## config.mk

```make
export PLATFORM = ihp-sg13g2
export DESIGN_NAME = gate_tt_sweeper
export DESIGN_NICKNAME = d
export VERILOG_FILES = /design/src/rtl/gate_tt_sweeper.sv
export SDC_FILE = /design/constraint.sdc
export NUM_CORES = 1
export LEC_CHECK = 0
export BUFFER_PORTS_ARGS = -buffer_cell sg13g2_buf_2
export CORE_ASPECT_RATIO = 1.5
export CORE_UTILIZATION = 35
export DETAILED_ROUTE_END_ITERATION = 6
export SKIP_CTS_REPAIR_TIMING = 1
export SLEW_MARGIN = 40
export SYNTH_ARGS = -nofsm -noshare
export SYNTH_HDL_FRONTEND = slang
export SYNTH_SLANG_ARGS = --single-unit
```

## constraint.sdc

```tcl
create_clock -name clk -period 5.5 [get_ports clk]
set_input_delay 1.1 -clock clk [delete_from_list [all_inputs] [get_ports clk]]
set_output_delay 1.1 -clock clk [all_outputs]
set_load 0.05 [all_outputs]
```

## src/rtl/gate_tt_sweeper.sv

```systemverilog
// rtl/gate_tt_sweeper.sv - sweeps a combinational netlist through all input combinations and checks its truth table
// Optional instability detection: define GATE_TT_UNSTABLE_DETECT_EN.
module gate_tt_sweeper #(
    parameter int                     N_IN          = 4,
    parameter int                     SETTLE_CYCLES = 8,
    parameter logic [(1<<N_IN)-1:0]   EXPECTED      = 16'h0304
) (
    input  logic                   clk,
    input  logic                   rst_n,
    input  logic                   start,
    input  logic                   abort,
    output logic [N_IN-1:0]        drv_in,
    input  logic                   dut_out,
    output logic                   busy,
    output logic                   done,
    output logic                   pass,
    output logic [(1<<N_IN)-1:0]   tt_obs,
    output logic [N_IN:0]          mismatch_cnt,
    output logic [(1<<N_IN)-1:0]   unstable_mask
);
    localparam int TT_W = 1 << N_IN;

    typedef enum logic [2:0] {S_IDLE, S_DRIVE, S_SETTLE, S_SAMPLE, S_DONE} state_t;

    state_t            r_state;
    state_t            w_state_nxt;
    logic [N_IN-1:0]   r_idx;
    logic [7:0]        r_cnt;
    logic              r_sync1;
    logic              r_sync2;
    logic [N_IN-1:0]   r_drv;
    logic              r_pass;
    logic [TT_W-1:0]   r_tt;
    logic [N_IN:0]     r_mm;
    logic [TT_W-1:0]   r_unst;
    logic [TT_W-1:0]   w_tt_nxt;
    logic [TT_W-1:0]   w_unst_nxt;
    logic [N_IN:0]     w_mm;
    logic              w_pass;
    logic              w_last;
    logic              w_abort;

    assign w_last  = (r_idx == {N_IN{1'b1}});
    assign w_abort = abort && (r_state != S_IDLE);

    always_ff @(posedge clk or negedge rst_n) begin
        if (!rst_n) r_state <= S_IDLE;
        else        r_state <= w_state_nxt;
    end

    always_comb begin
        w_state_nxt = r_state;
        case (r_state)
            S_IDLE:   if (start && !abort) w_state_nxt = S_DRIVE;
            S_DRIVE:  w_state_nxt = S_SETTLE;
            S_SETTLE: if (r_cnt == 8'(SETTLE_CYCLES - 1)) w_state_nxt = S_SAMPLE;
            S_SAMPLE: w_state_nxt = w_last ? S_DONE : S_DRIVE;
            S_DONE:   w_state_nxt = S_IDLE;
            default:  w_state_nxt = S_IDLE;
        endcase
        if (w_abort) w_state_nxt = S_IDLE;
    end

    // Final verdict is computed from the table including the bit being sampled now,
    // so pass/mismatch_cnt are already valid in the DONE cycle.
    always_comb begin
        w_tt_nxt = r_tt;
        if (r_state == S_SAMPLE) w_tt_nxt[r_idx] = r_sync2;
    end

`ifdef GATE_TT_UNSTABLE_DETECT_EN
    logic r_out_prev;
    logic w_window;

    always_ff @(posedge clk or negedge rst_n) begin
        if (!rst_n) r_out_prev <= 1'b0;
        else        r_out_prev <= r_sync2;
    end

    assign w_window = ((r_state == S_SETTLE) && (r_cnt >= 8'(SETTLE_CYCLES - 2)))
                   || (r_state == S_SAMPLE);

    always_comb begin
        w_unst_nxt = r_unst;
        if (w_window && (r_sync2 != r_out_prev)) w_unst_nxt[r_idx] = 1'b1;
    end
`else
    assign w_unst_nxt = '0;
`endif

    assign w_mm   = (N_IN + 1)'($countones(w_tt_nxt ^ EXPECTED));
    assign w_pass = (w_tt_nxt == EXPECTED) && (w_unst_nxt == '0);

    always_ff @(posedge clk or negedge rst_n) begin
        if (!rst_n) begin
            r_idx   <= '0;
            r_cnt   <= '0;
            r_sync1 <= 1'b0;
            r_sync2 <= 1'b0;
            r_drv   <= '0;
            r_pass  <= 1'b0;
            r_tt    <= '0;
            r_mm    <= '0;
            r_unst  <= '0;
        end else begin
            r_sync1 <= dut_out;
            r_sync2 <= r_sync1;
            if (w_abort) begin
                r_drv  <= '0;
                r_pass <= 1'b0;
            end else begin
                case (r_state)
                    S_IDLE: if (start) begin
                        r_idx  <= '0;
                        r_drv  <= '0;
                        r_tt   <= '0;
                        r_pass <= 1'b0;
                        r_mm   <= '0;
                        r_unst <= '0;
                    end
                    S_DRIVE:  r_cnt <= '0;
                    S_SETTLE: begin
                        r_cnt  <= r_cnt + 8'd1;
                        r_unst <= w_unst_nxt;
                    end
                    S_SAMPLE: begin
                        r_tt   <= w_tt_nxt;
                        r_unst <= w_unst_nxt;
                        if (w_last) begin
                            r_drv  <= '0;
                            r_pass <= w_pass;
                            r_mm   <= w_mm;
                        end else begin
                            r_idx <= r_idx + 1'b1;
                            r_drv <= r_idx + 1'b1;
                        end
                    end
                    default: ;
                endcase
            end
        end
    end

    assign drv_in        = r_drv;
    assign busy          = (r_state != S_IDLE);
    assign done          = (r_state == S_DONE);
    assign pass          = r_pass;
    assign tt_obs        = r_tt;
    assign mismatch_cnt  = r_mm;
    assign unstable_mask = r_unst;
endmodule

```

* Word-level counts from Yosys, hierarchy flattened *
Index checks and enable logic that the tools add are counted.

storage, ports and cells
  register bits after elaboration = 59
  bits of input ports = 5
  output and inout port bits = 44
  word-level logic and storage cells = 90

cells by class
  $add $sub $neg = 17
  order comparisons = 2
  eq/ne operators = 14
  mux-type cells = 26
  bitwise operators = 2
  reductions and logical operators = 19

operators with widths
  cell                                                                     number
  16-bit case mux with 2 select lines                                      2
  16-bit two-way mux                                                       2
  1-bit by 1-bit adder with 2-bit output                                   8
  16-bit bitwise mux                                                       1
  16-bit by 10-bit equality test with 1-bit output, second input constant  1
  4-bit two-way mux                                                        4
  4-bit case mux with 2 select lines                                       2
  8-bit case mux with 2 select lines                                       1
  2-bit by 2-bit adder with 3-bit output                                   4
  3-bit two-way mux                                                        4
  3-bit != test, second input constant                                     4
  3-bit case mux with 4 select lines                                       1
  5-bit two-way mux                                                        2
  5-bit case mux with 2 select lines                                       1
  3-bit AND reduction                                                      3
  3-bit by 3-bit adder with 4-bit output                                   2
  8-bit by 1-bit adder with 8-bit output, second input constant            1
  8-bit by 3-bit equality test with 1-bit output, second input constant    1
  4-bit AND reduction                                                      2
  3-bit by 2-bit equality test with 1-bit output, second input constant    2
  2-bit != test, second input constant                                     3
  2-bit AND reduction                                                      3
  2-bit nonzero test                                                       3
  3-bit nonzero test                                                       2
  16 further kinds                                                         21

* Depth between registers and ports, before layout *
Gate-level depths: netlist (run 1).

  depth after elaboration = 13
  depth in mapped cells = 17
  depth with buffers taken out = 12

* Least setup slack after synthesis (run 1) *
OpenSTA, ideal clock, no wires.

  path kind = register to register
  from = register r_state[0]
  to = register r_mm[2] (netlist: mismatch_cnt[2])
  setup time = 0.123 ns
  arrival time = 2.272 ns
  data required time = 5.377 ns
  slack = 3.105 ns
  stages on the path, launching flop included = 16
  path buffers = 3
  period minus slack after synthesis = 2.395 ns
  cell sequence = dfrbpq_1 > buf_4 > nand3b_1 > buf_4 > buf_4 > nor3_1 > mux2_1 > o21ai_1 > nand4_1 > and3_2 > o21ai_1 > nand4_1 > xor2_1 > a221oi_1 > xor2_1 > o21ai_1

on the way
  cells in the longest elaborated chain, start to end = 9
  elaborated cells between the ends (all ways) = 28
  those cells by class = add/sub: 15; eq/ne: 3; mux: 3; bitwise: 2; reduce/logical: 5

RTL lines
  element                                                       RTL line  text
  from (decl)                                                   25        state_t r_state;
  from (signal assigned)                                        48        else r_state <= w_state_nxt;
  3-bit by 2-bit equality test with 1-bit output                68, 112
  16-bit two-way mux                                            68        if (r_state == S_SAMPLE) w_tt_nxt[r_idx] = r_sync2;
  3-bit NOT (no source line)                                    n/a
  1-bit by 1-bit adder with 2-bit output (implied by the code)  91        assign w_mm = (N_IN + 1)'($countones(w_tt_nxt ^ EXPECTED));
  2-bit by 2-bit adder with 3-bit output (implied by the code)  91
  3-bit by 3-bit adder with 4-bit output (implied by the code)  91
  4-bit by 4-bit adder with 5-bit output (implied by the code)  91
  5-bit two-way mux                                             129       if (w_last) begin
  5-bit case mux with 2 select lines                            112       case (r_state)
  to (signal assigned)                                          132       r_mm <= w_mm;
  to (decl)                                                     34        logic [N_IN:0] r_mm;

Parallel ways exist; a longest one is shown, timed or not. The select of a mux whose other input is x is not followed.
A chain may end at the register's enable or synchronous reset.

* Worst setup path in the final report (run 1) *
  from = register r_state[1]
  to = register r_mm[2] (netlist: mismatch_cnt[2])

Same word-level chain as after synthesis.

==> results of run 1 <==
==> registers in the layout, indices dropped and copies added, names as in the netlist <==
signal,cells
drv_in,4
mismatch_cnt,5
pass,1
r_cnt,8
r_idx,4
r_state,3
r_sync1,1
r_sync2,1
tt_obs,16
==> cells in the final DEF, fill, tap and decap left out, types with 2 or more instances in the layout <==
master / count
a21oi_1: 44
nor2_2: 2
nand4_1: 7
nor3_2: 2
and3_1: 5
nor3_1: 20
tielo: 16
xnor2_1: 16
nor4_1: 8
or2_1: 9
inv_1: 21
xor2_1: 8
a22oi_1: 6
and2_1: 12
a221oi_1: 13
nand2_1: 55
nor2_1: 34
nor4_2: 3
o21ai_1: 76
nand2b_1: 12
nor2b_1: 7
buf_2: 32
mux2_1: 18
a21o_1: 14
or4_1: 11
dfrbpq_1: 43
nand2_2: 2
nand3b_1: 2
buf_1: 34
nand3_1: 11
buf_8: 9
mux2_2: 4
==> Yosys cell counts (all sizes together) (11+ instances only) <==
library cell   n
a21o          14
a21oi         45
a221oi        13
and2          13
buf           52
dfrbpq        43
inv           17
mux2          22
nand2         57
nand2b        12
nand3         11
nor2          36
nor3          22
nor4          11
o21ai         76
or4           12
xnor2         16
==> cells by family (layout without fill, tap and decap cells) <==
kind of cell	Yosys count	in the layout	synth area share (%)
compound gates	154	154	22.0
simple gates	208	208	27.6
flops	43	43	30.3
xor+xnor	24	24	5.00
buf+inv	69	97	9.15
mux	22	22	5.84
other cells	1	16	0.104
==> stage by stage <==
stage | power [mW] | setup WS, ns | instance area, sq um | hold slack [ns]
floorplan | 0.509 | 3.10 | 7070 | 0.184
global placement | 0.521 | 2.60 | 7070 | 0.188
detailed placement | 0.523 | 2.51 | 7070 | 0.188
CTS | 0.737 | 2.50 | 7310 | 0.192
global route | 0.757 | 2.16 | 7310 | 0.209
finish | 0.733 | 2.48 | 7310 | 0.194
==> layer usage <==
| layer | share of wire, % | routed length [um] |
|---|---|---|
| Metal5 | 0 | 0 |
| Metal4 | 9.4 | 1460 |
| Metal3 | 36 | 5540 |
| Metal2 | 55 | 8480 |
==> area by class of cell <==
type	count	area [sq um]	share of cell area, %
Clock buffer	9	212	2.91
Clock inverter	5	27.2	0.372
Inverter	17	94.3	1.29
Multi-Input combinational cell	408	4210	57.7
Sequential cell	43	2110	28.8
Tie cell	16	116	1.59
Timing Repair Buffer	66	537	7.35
==> report_power, final <==
part	total (mW)	internal, mW	switching [mW]
logic	0.0785	0.0208	0.0576
clock network	0.212	0.123	0.0882
registers	0.442	0.436	0.00655
==> path summary, 6_finish.rpt <==
check | endpoint | depth (start not counted)
max | mismatch_cnt[2] | 14
min | r_sync2 | 0
max reg2reg | mismatch_cnt[2] | 14
min reg2reg | r_sync2 | 0
max in group asynchronous | r_state[1] | 4
min in group asynchronous | r_cnt[2] | 1
==> key figures, run 1 <==
Global routing
  • Grt Metal2 use: 19.2%
  • Global-route wire length before repair: roughly 24,000 um
  • Grt Metal4 use: less than 1%
  • Vias in the first global route: 3,676
  • GRT Resource Usage Total: 6.90%
  • GRT busiest layer: Metal2
  • Pin count of the biggest net entering global routing: 9
  • Metal3 Use GR: 8.77%
  • Global route overflow: 0
  • Antenna violations before repair: 0

Layout
  • Final layout net count: 566
  • N_diodes: 0
  • Util after Layout: 37.4%
  • Fill count: 1,319
  • Fraction of layout cells with a size suffix above 1: 10.8%
  • Area growth, synth to finish: 4.92%
  • Final non-filler cell total: 564

Worst setup path
  • Worst Path Max Fanout: 8
  • CP delay by family, top: simple AND/OR/NAND/NOR gates
  • Arrival time worst endpoint: 3.08 ns
  • CP startpoint: r_state[1]
  • Reg2reg start: r_state[1]
  • CP cell instances: nand3b_1 -> buf_1 -> buf_1 -> nor4_1 -> nand2b_1 -> a21oi_1 -> o21ai_1 -> and2_1 -> or4_1 -> nand4_1 -> xor2_1 -> a221oi_1 -> xor2_1 -> o21ai_1
  • Slowest cell on crit path: o21ai_1
  • WP buf/inv: 2
  • WS Path Type: reg -> reg
  • R2R Setup Slk: 2.48 ns
  • CP endpoint kind: register
  • CP max stage delay: 0.32 ns
  • WP data required: 5.56 ns
  • Worst setup SP type: register

Worst hold path
  • Hold crit path type: reg -> reg
  • Min-delay src: r_sync1

Place
  • Port bufs: 32
  • Inst Count DP: 550
  • Post-DP HPWL: between 10,000 and 15,000 um
  • Placer Congestion: between 0.5 and 0.6

Timing
  • Max-fanout violation count: 0
  • Total negative setup slack: 0 ns
  • Clock Skew: ~0.0046 ns
  • Finish-stage setup viols: 0
  • Final slew viol count: 0
  • Period minus WS final: 3.02 ns
  • Relative slew slack: 84.3%
  • Worst slew pin tran: 0.395 ns
  • Final Hold Viols: 0
  • Fmax: around 330 MHz
  • Unrepaired setup endpoints after global routing: false
  • Final period util: 54.9%

Floorplanning
  • Die Ht: 208 um
  • I/O Pins: a little under 50
  • Initial Util: 35.7%
  • Core area: approximately 20,000 sq um
  • Die area: roughly 31,000 sq um
  • Site row count: 45
  • TAP cells: 0
  • Die width: 150 um

Detailed routing
  • DRC violation count after routing: 0
  • Drt wl/cell: 27.4 um
  • Via-to-Cell Ratio: between 7 and 8
  • WL final: 15,500 um
  • Via count: 3,978
  • Initial drt markers: 354
  • Routed Antenna Nets: 0
  • Initial DRT Pass Iterations: 4

Yosys
  • Synth area leader: dfrbpq_1
  • Ys Warns: 1
  • Synth top area share: 30.3%
  • Top post-synthesis cells by area: dfrbpq_1 30%, o21ai_1 9.9%, nand2_1 5.7%
  • Cell Area, Synth: 6960 sq um
  • Yosys reg bits: 43
  • Cells after Synth: around 520
  • Top FF cell, synth: dfrbpq_1
  • Post-synth cell types: 42
  • Sequential share of the synthesized area: 30.3%
  • Mapped Avg Cell Area: 13.4 sq um

Clock network
  • Clock Sink Count: 43
  • Clock Latency Late Sink: 0.18 ns
  • CTS buffer count: 9
  • Clock buffer depth: 2
  • H-Tree Depth: 3
  • TritonCTS clock tree: built
  • Clk slew on worst S/H paths: 0.03 ns
  • Root buf cell: buf_8

Status
  • Run status: finished clean

Power
  • Max rail drop VDD: 1.57 mV
  • Pwr dens: 100 nW/um^2
  • Leak pwr: ~780 nW

Run
  • Max Cap Viol: 0
Power figures use the tool's default switching activity.
==> inputs of run 2 (changes only) <==
- ABC_AREA: default -> 1
- clock period: 5.5 -> 2.45 ns (I/O delays scaled with it)
==> key figures, run 2 <==
Clock network
  • TritonCTS clock tree: built
  • CTS buffer count: 9 (unchanged)
  • Clock Sink Count: 43 (unchanged)
  • Clock buffer depth: 2 (unchanged)
  • Clock Latency Late Sink: 0.17 ns (about the same)
  • H-Tree Depth: 3 (unchanged)
  • Clk slew on worst S/H paths: 0.03 ns (about the same)
  • Root buf cell: buf_8

Detailed routing
  • Initial drt markers: 195 (-45%)
  • Drt wl/cell: 21.1 um (-23%)
  • DRC violation count after routing: 0 (unchanged)
  • Metal2 Wirelength: 6430 um (-24%)
  • WL final: 11,400 um (-27%)
  • Via-to-Cell Ratio: 5.71 (-19%)
  • Via count: 3,080 (-23%)
  • Routed Antenna Nets: 0 (unchanged)
  • Initial DRT Pass Iterations: 5 (+1)
  • Detail Route Metal4 WL: 583 um (-60%)
  • Metal3 routed wirelength: 4360 um (-21%)

Power
  • Logic pwr share: 44.8% (+34 points)
  • Internal: 1.82 mW (+210%)
  • Sw Ratio: 36.6% (+16 points)
  • Clock power frac: 16.0% (-13 points)
  • Leak pwr: 548 nW (-30%)
  • Pwr dens: 445 nW/um^2 (+340%)
  • Sw Pwr: 1.05 mW (+590%)
  • Max rail drop VDD: 4.13 mV (+160%)
  • Reg power frac: 39.3% (-21 points)

Layout
  • Util after Layout: 43.4% (+6.0 points)
  • Area growth, synth to finish: 19.3%
  • Fill count: 969 (-27%)
  • Final layout net count: 541 (-4.4%)
  • Max FFs per register: 16 (unchanged)
  • N_diodes: 0 (unchanged)
  • Fin area: 6450 sq um (-12%)
  • Most common cell after layout, fill and taps aside: inv_1
  • Fraction of layout cells with a size suffix above 1: 20.4% (+9.6 points)
  • Most frequent cells in the layout: 74 x inv_1, 61 x nand2_1, 56 x buf_1, 49 x nand3_1, 37 x nor2_1

Place
  • Post-DP HPWL: 8790 um (-31%)
  • Port bufs: 32 (unchanged)
  • Placer Congestion: 0.512 (-1.2%)
  • Post-DP Area: 5720 sq um (-19%)
  • Post-Place Worst Slack: 0.0392 ns (-2.47 ns)

Yosys
  • Synth top area share: 38.9% (+8.7 points)
  • Post-synth cell types: 31 (-26%)
  • Mapped Avg Cell Area: 12.4 sq um (-7.4%)
  • Top post-synthesis cells by count: 76 x nand2_1, 72 x inv_1, 49 x nand3_1, 43 x dfrbpq_1, 37 x nor2_1
  • Top post-synthesis cells by area: dfrbpq_1 39%, nand2_1 10%, nand3_1 8.2%
  • Synth area leader: dfrbpq_1
  • Yosys reg bits: 43 (unchanged)
  • Cells after Synth: 437 (-16%)
  • Cell Area, Synth: 5410 sq um (-22%)
  • Most common cell in the netlist: nand2_1
  • Ys Warns: 1 (unchanged)
  • Top FF cell, synth: dfrbpq_1
  • Sequential share of the synthesized area: 38.9% (+8.7 points)

Floorplanning
  • Die area: 25,600 sq um (-18%)
  • Site row count: 39 (-13%)
  • Die width: 137 um (-9.1%)
  • I/O Pins: 49 (unchanged)
  • Die Ht: 187 um (-9.9%)
  • TAP cells: 0 (unchanged)
  • Core area: 14,900 sq um (-24%)
  • Initial Util: 36.4% (+0.71 points)

Timing
  • Period minus WS final: 2.32 ns (-0.699 ns)
  • Final period util: 94.7% (+40 points)
  • Final Hold Viols: 0 (unchanged)
  • Relative slew slack: 90.2% (+5.9 points)
  • Fmax: 431 MHz (+30%)
  • Worst hold slack: 0.192 ns (-0.00160 ns)
  • Unrepaired setup endpoints after global routing: true
  • Clock Skew: 0.00315 ns (-0.00143 ns)
  • Final slew viol count: 0 (unchanged)
  • Finish-stage setup viols: 0 (unchanged)
  • Worst slew pin tran: 0.247 ns (-0.148 ns)
  • Setup ws final: 0.130 ns (-2.35 ns)
  • Max-fanout violation count: 0 (unchanged)

Worst setup path
  • Worst Path Max Fanout: 8 (unchanged)
  • Arrival time worst endpoint: 2.38 ns (-0.70 ns)
  • WS Path Type: reg -> reg
  • Worst setup SP type: register
  • CP startpoint: r_idx[0]
  • CP endpoint kind: register
  • Reg2reg start: r_idx[0]
  • WP data required: 2.51 ns (-3.05 ns)

Global routing
  • GRT Resource Usage Total: 5.98% (-0.93 points)
  • Global-route wire length before repair: 17,300 um (-29%)
  • Pin count of the biggest net entering global routing: 9 (unchanged)
  • Antenna violations before repair: 0 (unchanged)
  • Global route overflow: 0 (unchanged)
  • Vias in the first global route: 2,760 (-25%)

Worst hold path
  • Min-delay src: r_sync1
  • Hold crit path type: reg -> reg

Status
  • Run status: finished clean

Run
  • Max Cap Viol: 0 (unchanged)
run 2: area by class of cell:
cell class	count	area [sq um]	area share, %
multi-input cells	294	2710	42.0
clock inverters	5	27.2	0.422
repair buffers	96	833	12.9
inverters	76	434	6.72
clock buffers	9	212	3.29
flip-flops and latches	43	2120	32.8
tie cells	16	116	1.80
run 2: stage by stage:
stage                     power (mW)  TNS [ns]  std cells
final                           2.87         0        539
after global routing            3.04    -0.171        539
after CTS                       2.75         0        494
after detailed placement        2.28         0        480
after global placement          2.24         0        480
after floorplan                 2.05         0        452
run 2: final timing paths:
path                            slack (ns)              end  cells past startpoint
max in group asynchronous             1.36         r_cnt[1]                      3
worst min-delay path                  0.19          r_sync2                      0
worst max register to register        0.13  mismatch_cnt[3]                     24
worst max-delay path                  0.13  mismatch_cnt[3]                     24
min in group asynchronous             0.56         r_idx[2]                      1
worst min register to register        0.19          r_sync2                      0
run 2: power by group through the flow:
stage | clock, mW | sequential [mW] | combinational (mW)
6_report | 0.458 | 1.13 | 1.29
5_1_grt | 0.499 | 1.14 | 1.40
4_1_cts | 0.476 | 1.13 | 1.14
3_5_place_dp | 0 | 1.14 | 1.14
3_3_place_gp | 0 | 1.13 | 1.11
2_1_floorplan | 0 | 1.22 | 0.829
run 2: critical path, cell delays in order, from the launching register on:
cell,delay [ns]
dfrbpq_2,0.21
buf_2,0.09
nor2_2,0.14
buf_1,0.12
nand3_1,0.09
nand3_1,0.08
nand2_1,0.08
nand2b_2,0.13
nand2_1,0.05
nand2_1,0.06
nand2_1,0.06
nand2_2,0.06
nand2_1,0.06
nand2_2,0.05
nand2_2,0.05
inv_2,0.05
nand3_1,0.05
nand3_1,0.11
nand3_1,0.08
nand3_1,0.13
o21ai_1,0.18
nand2_1,0.10
nand2_1,0.05
nand3_1,0.08
nand2_1,0.04
run 2: routing by layer:
| layer | vias up | share of wire, % | GRT usage, % |
|---|---|---|---|
| Metal1 | 1605 | - | - |
| Metal3 | 98 | 38 | 8.35 |
| Metal2 | 1377 | 57 | 16.2 |
| Metal4 | 0 | 5.1 | 0 |
| Metal5 | - | 0 | 0 |
run 2: cells by family (layout without fill, tap and decap cells):
family          Yosys count  after routing  share of synthesized area, %
simple gates            222            222                          34.9
buf+inv                  99            186                          12.1
compound gates           63             63                          11.2
flops                    43             43                          38.9
xor+xnor                  5              5                          1.34
mux                       4              4                          1.34
other cells               1             16                         0.134
==> inputs of run 3 (changes only) <==
- clock period: 2.45 -> 2.1 ns (I/O delays scaled with it)
==> key figures, run 3 (synthesized netlist as in run 2, its figures left out) <==
Clock network
  • CTS buffer count: 9 (unchanged)
  • Clock buffer depth: 2 (unchanged)
  • Clock Sink Count: 43 (unchanged)
  • H-Tree Depth: 3 (unchanged)
  • TritonCTS clock tree: built
  • Clock Latency Late Sink: 0.18 ns (about the same)
  • Root buf cell: buf_8
  • Clk slew on worst S/H paths: 0.03 ns (about the same)

Detailed routing
  • DRC violation count after routing: 0 (unchanged)
  • Routed Antenna Nets: 0 (unchanged)
  • Via-to-Cell Ratio: 5.32 (-7.0%)
  • Drt wl/cell: 19.6 um (-6.9%)
  • WL final: 11,500 um (+1.4%)
  • Initial drt markers: 147 (-25%)
  • Via count: 3,121 (+1.3%)
  • Initial DRT Pass Iterations: 4 (-1)

Global routing
  • Antenna violations before repair: 0 (unchanged)
  • GRT busiest layer: Metal2
  • Grt Metal4 use: 0% (unchanged)
  • Grt Metal2 use: 16.7% (+0.50 points)
  • GRT Resource Usage Total: 6.13% (+0.15 points)
  • Pin count of the biggest net entering global routing: 9 (unchanged)
  • Global-route wire length before repair: 17,900 um (+3.4%)
  • Metal3 Use GR: 8.47% (+0.13 points)
  • Vias in the first global route: 3,013 (+9.2%)
  • Global route overflow: 0 (unchanged)

Power
  • Sw Pwr: 1.29 mW (+23%)
  • Pwr dens: 521 nW/um^2 (+17%)
  • Logic pwr share: 47.7% (+2.9 points)
  • Leak pwr: 528 nW (-3.7%)
  • Clock power frac: 15.2% (-0.8 points)
  • Total power: 3.54 mW (+23%)
  • Max rail drop VDD: 5.92 mV (+43%)
  • Sw Ratio: 36.5% (-0.10 points)
  • Reg power frac: 37.0% (-2.3 points)
  • Internal: 2.25 mW (+24%)

Worst setup path
  • Arrival time worst endpoint: 2.33 ns (-0.05 ns)
  • CP endpoint kind: register
  • RR Endpoint: mismatch_cnt[4]
  • R2R Setup Slk: -0.18 ns (-0.31 ns)
  • CP most frequent cell: nand3_1
  • Worst setup SP type: register
  • Reg2reg start: r_idx[2]
  • Worst Path Max Fanout: 7 (-1)
  • WS Path Type: reg -> reg
  • R2R cell count: 18 (-25%)
  • CP cell instances: nor2_2 -> nand3_1 -> nand3_1 -> nand2_2 -> nand2_1 -> nand3_1 -> buf_1 -> nand3_1 -> nand3_1 -> nand3_1 -> nand2_2 -> nand2_1 -> nand3_1 -> nand3_1 -> nand3_1 -> o21ai_1 -> nand3_1 -> o21ai_1
  • WP data required: 2.15 ns (-0.36 ns)
  • CP max stage delay: 0.21 ns (about the same)
  • Slowest cell on crit path: dfrbpq_2

Floorplanning
  • Die Ht: 187 um (unchanged)
  • Die area: 25,600 sq um (unchanged)
  • Initial Util: 36.4% (unchanged)
  • TAP cells: 0 (unchanged)
  • Site row count: 39 (unchanged)
  • Die width: 137 um (unchanged)
  • Core area: 14,900 sq um (unchanged)
  • I/O Pins: 49 (unchanged)

Worst hold path
  • Hold crit path type: reg -> reg
  • Hold Path End: r_sync2
  • Worst hold path depth: 0 (unchanged)
  • Min-delay src: r_sync1

Layout
  • Fraction of layout cells with a size suffix above 1: 18.6% (-1.8 points)
  • Final layout net count: 589 (+8.9%)
  • N_diodes: 0 (unchanged)
  • Fill count: 964 (-0.52%)
  • Most common cell after layout, fill and taps aside: buf_1
  • Max FFs per register: 16 (unchanged)
  • Most frequent cells in the layout: 103 x buf_1, 76 x inv_1, 58 x nand2_1, 49 x nand3_1, 39 x dfrbpq_1
  • Area growth, synth to finish: 25.8%
  • Fin area: 6800 sq um (+5.4%)

Timing
  • Final period util: 109% (+14 points)
  • Fmax: 438 MHz (+1.6%)
  • Clock Skew: 0.00569 ns (+0.00254 ns)
  • Finish-stage setup viols: 4 (+4)
  • Final Hold Viols: 0 (unchanged)
  • Relative slew slack: 89.4% (-0.76 points)
  • Worst slew pin tran: 0.266 ns (+0.0190 ns)
  • Period minus WS final: 2.28 ns (-0.0366 ns)
  • Setup ws final: -0.183 ns (-0.313 ns)
  • Final slew viol count: 0 (unchanged)
  • Max-fanout violation count: 0 (unchanged)
  • Unrepaired setup endpoints after global routing: true

Place
  • Post-DP HPWL: 9230 um (+5.1%)
  • Post-Place Worst Slack: -0.153 ns (-0.192 ns)
  • Placer Congestion: 0.511 (about the same)
  • Post-DP Area: 6290 sq um (+10%)
  • Port bufs: 32 (unchanged)

Status
  • Run status: complete, but fails checks
  • Failing checks: negative setup slack

Run
  • Max Cap Viol: 0 (unchanged)
run 3: metrics by stage:
step	utilization [%]	setup TNS, ns	hold WS [ns]	cells
2_1_floorplan	-	0	0.184	452
3_3_place_gp	42.3	-0.136	0.185	551
3_5_place_dp	42.3	-0.524	0.188	551
4_1_cts	44.0	-0.584	0.196	565
5_1_grt	45.8	-1.42	0.206	587
6_report	45.8	-0.615	0.194	587
run 3: worst max-delay path: cells and delay by family, from the launching register on:
| kind | cells | cell delay (ns) |
|---|---|---|
| AO/OA/AOI/OAI | 2 | 0.30 |
| buffers and inverters | 1 | 0.11 |
| flip-flops | 1 | 0.21 |
| AND/OR/NAND/NOR | 15 | 1.55 |
run 3: area by class of cell:
cell class	count	area (sq um)	share of cell area, %
clock buffer	9	212	3.12
clock inverter	5	27.2	0.400
inverter	76	430	6.32
multi-input combinational	294	2720	40.0
sequential	43	2110	31.1
tie	16	116	1.71
timing repair buffer	144	1180	17.4
run 3: worst max path at each step:
stage,from,to
3_5_place_dp,r_idx[3],mismatch_cnt[3]
5_1_grt,r_idx[1],mismatch_cnt[3]
6_report,r_idx[2],mismatch_cnt[4]
4_1_cts,r_idx[3],mismatch_cnt[3]
2_1_floorplan,r_idx[0],mismatch_cnt[3]
3_3_place_gp,r_idx[1],mismatch_cnt[3]
run 3: power by group through the flow:
stage	Combinational, mW	Clock (mW)	Sequential [mW]
after global routing	1.88	0.583	1.32
after detailed placement	1.53	0	1.32
final	1.69	0.540	1.31
after global placement	1.49	0	1.32
after floorplan	0.968	0	1.42
after CTS	1.53	0.556	1.31
run 3: metal layers:
layer | vias to the layer above | wire length, um
Metal1 | 1702 | -
Metal2 | 1340 | 6850
Metal3 | 79 | 4190
Metal4 | 0 | 487
Metal5 | - | 0
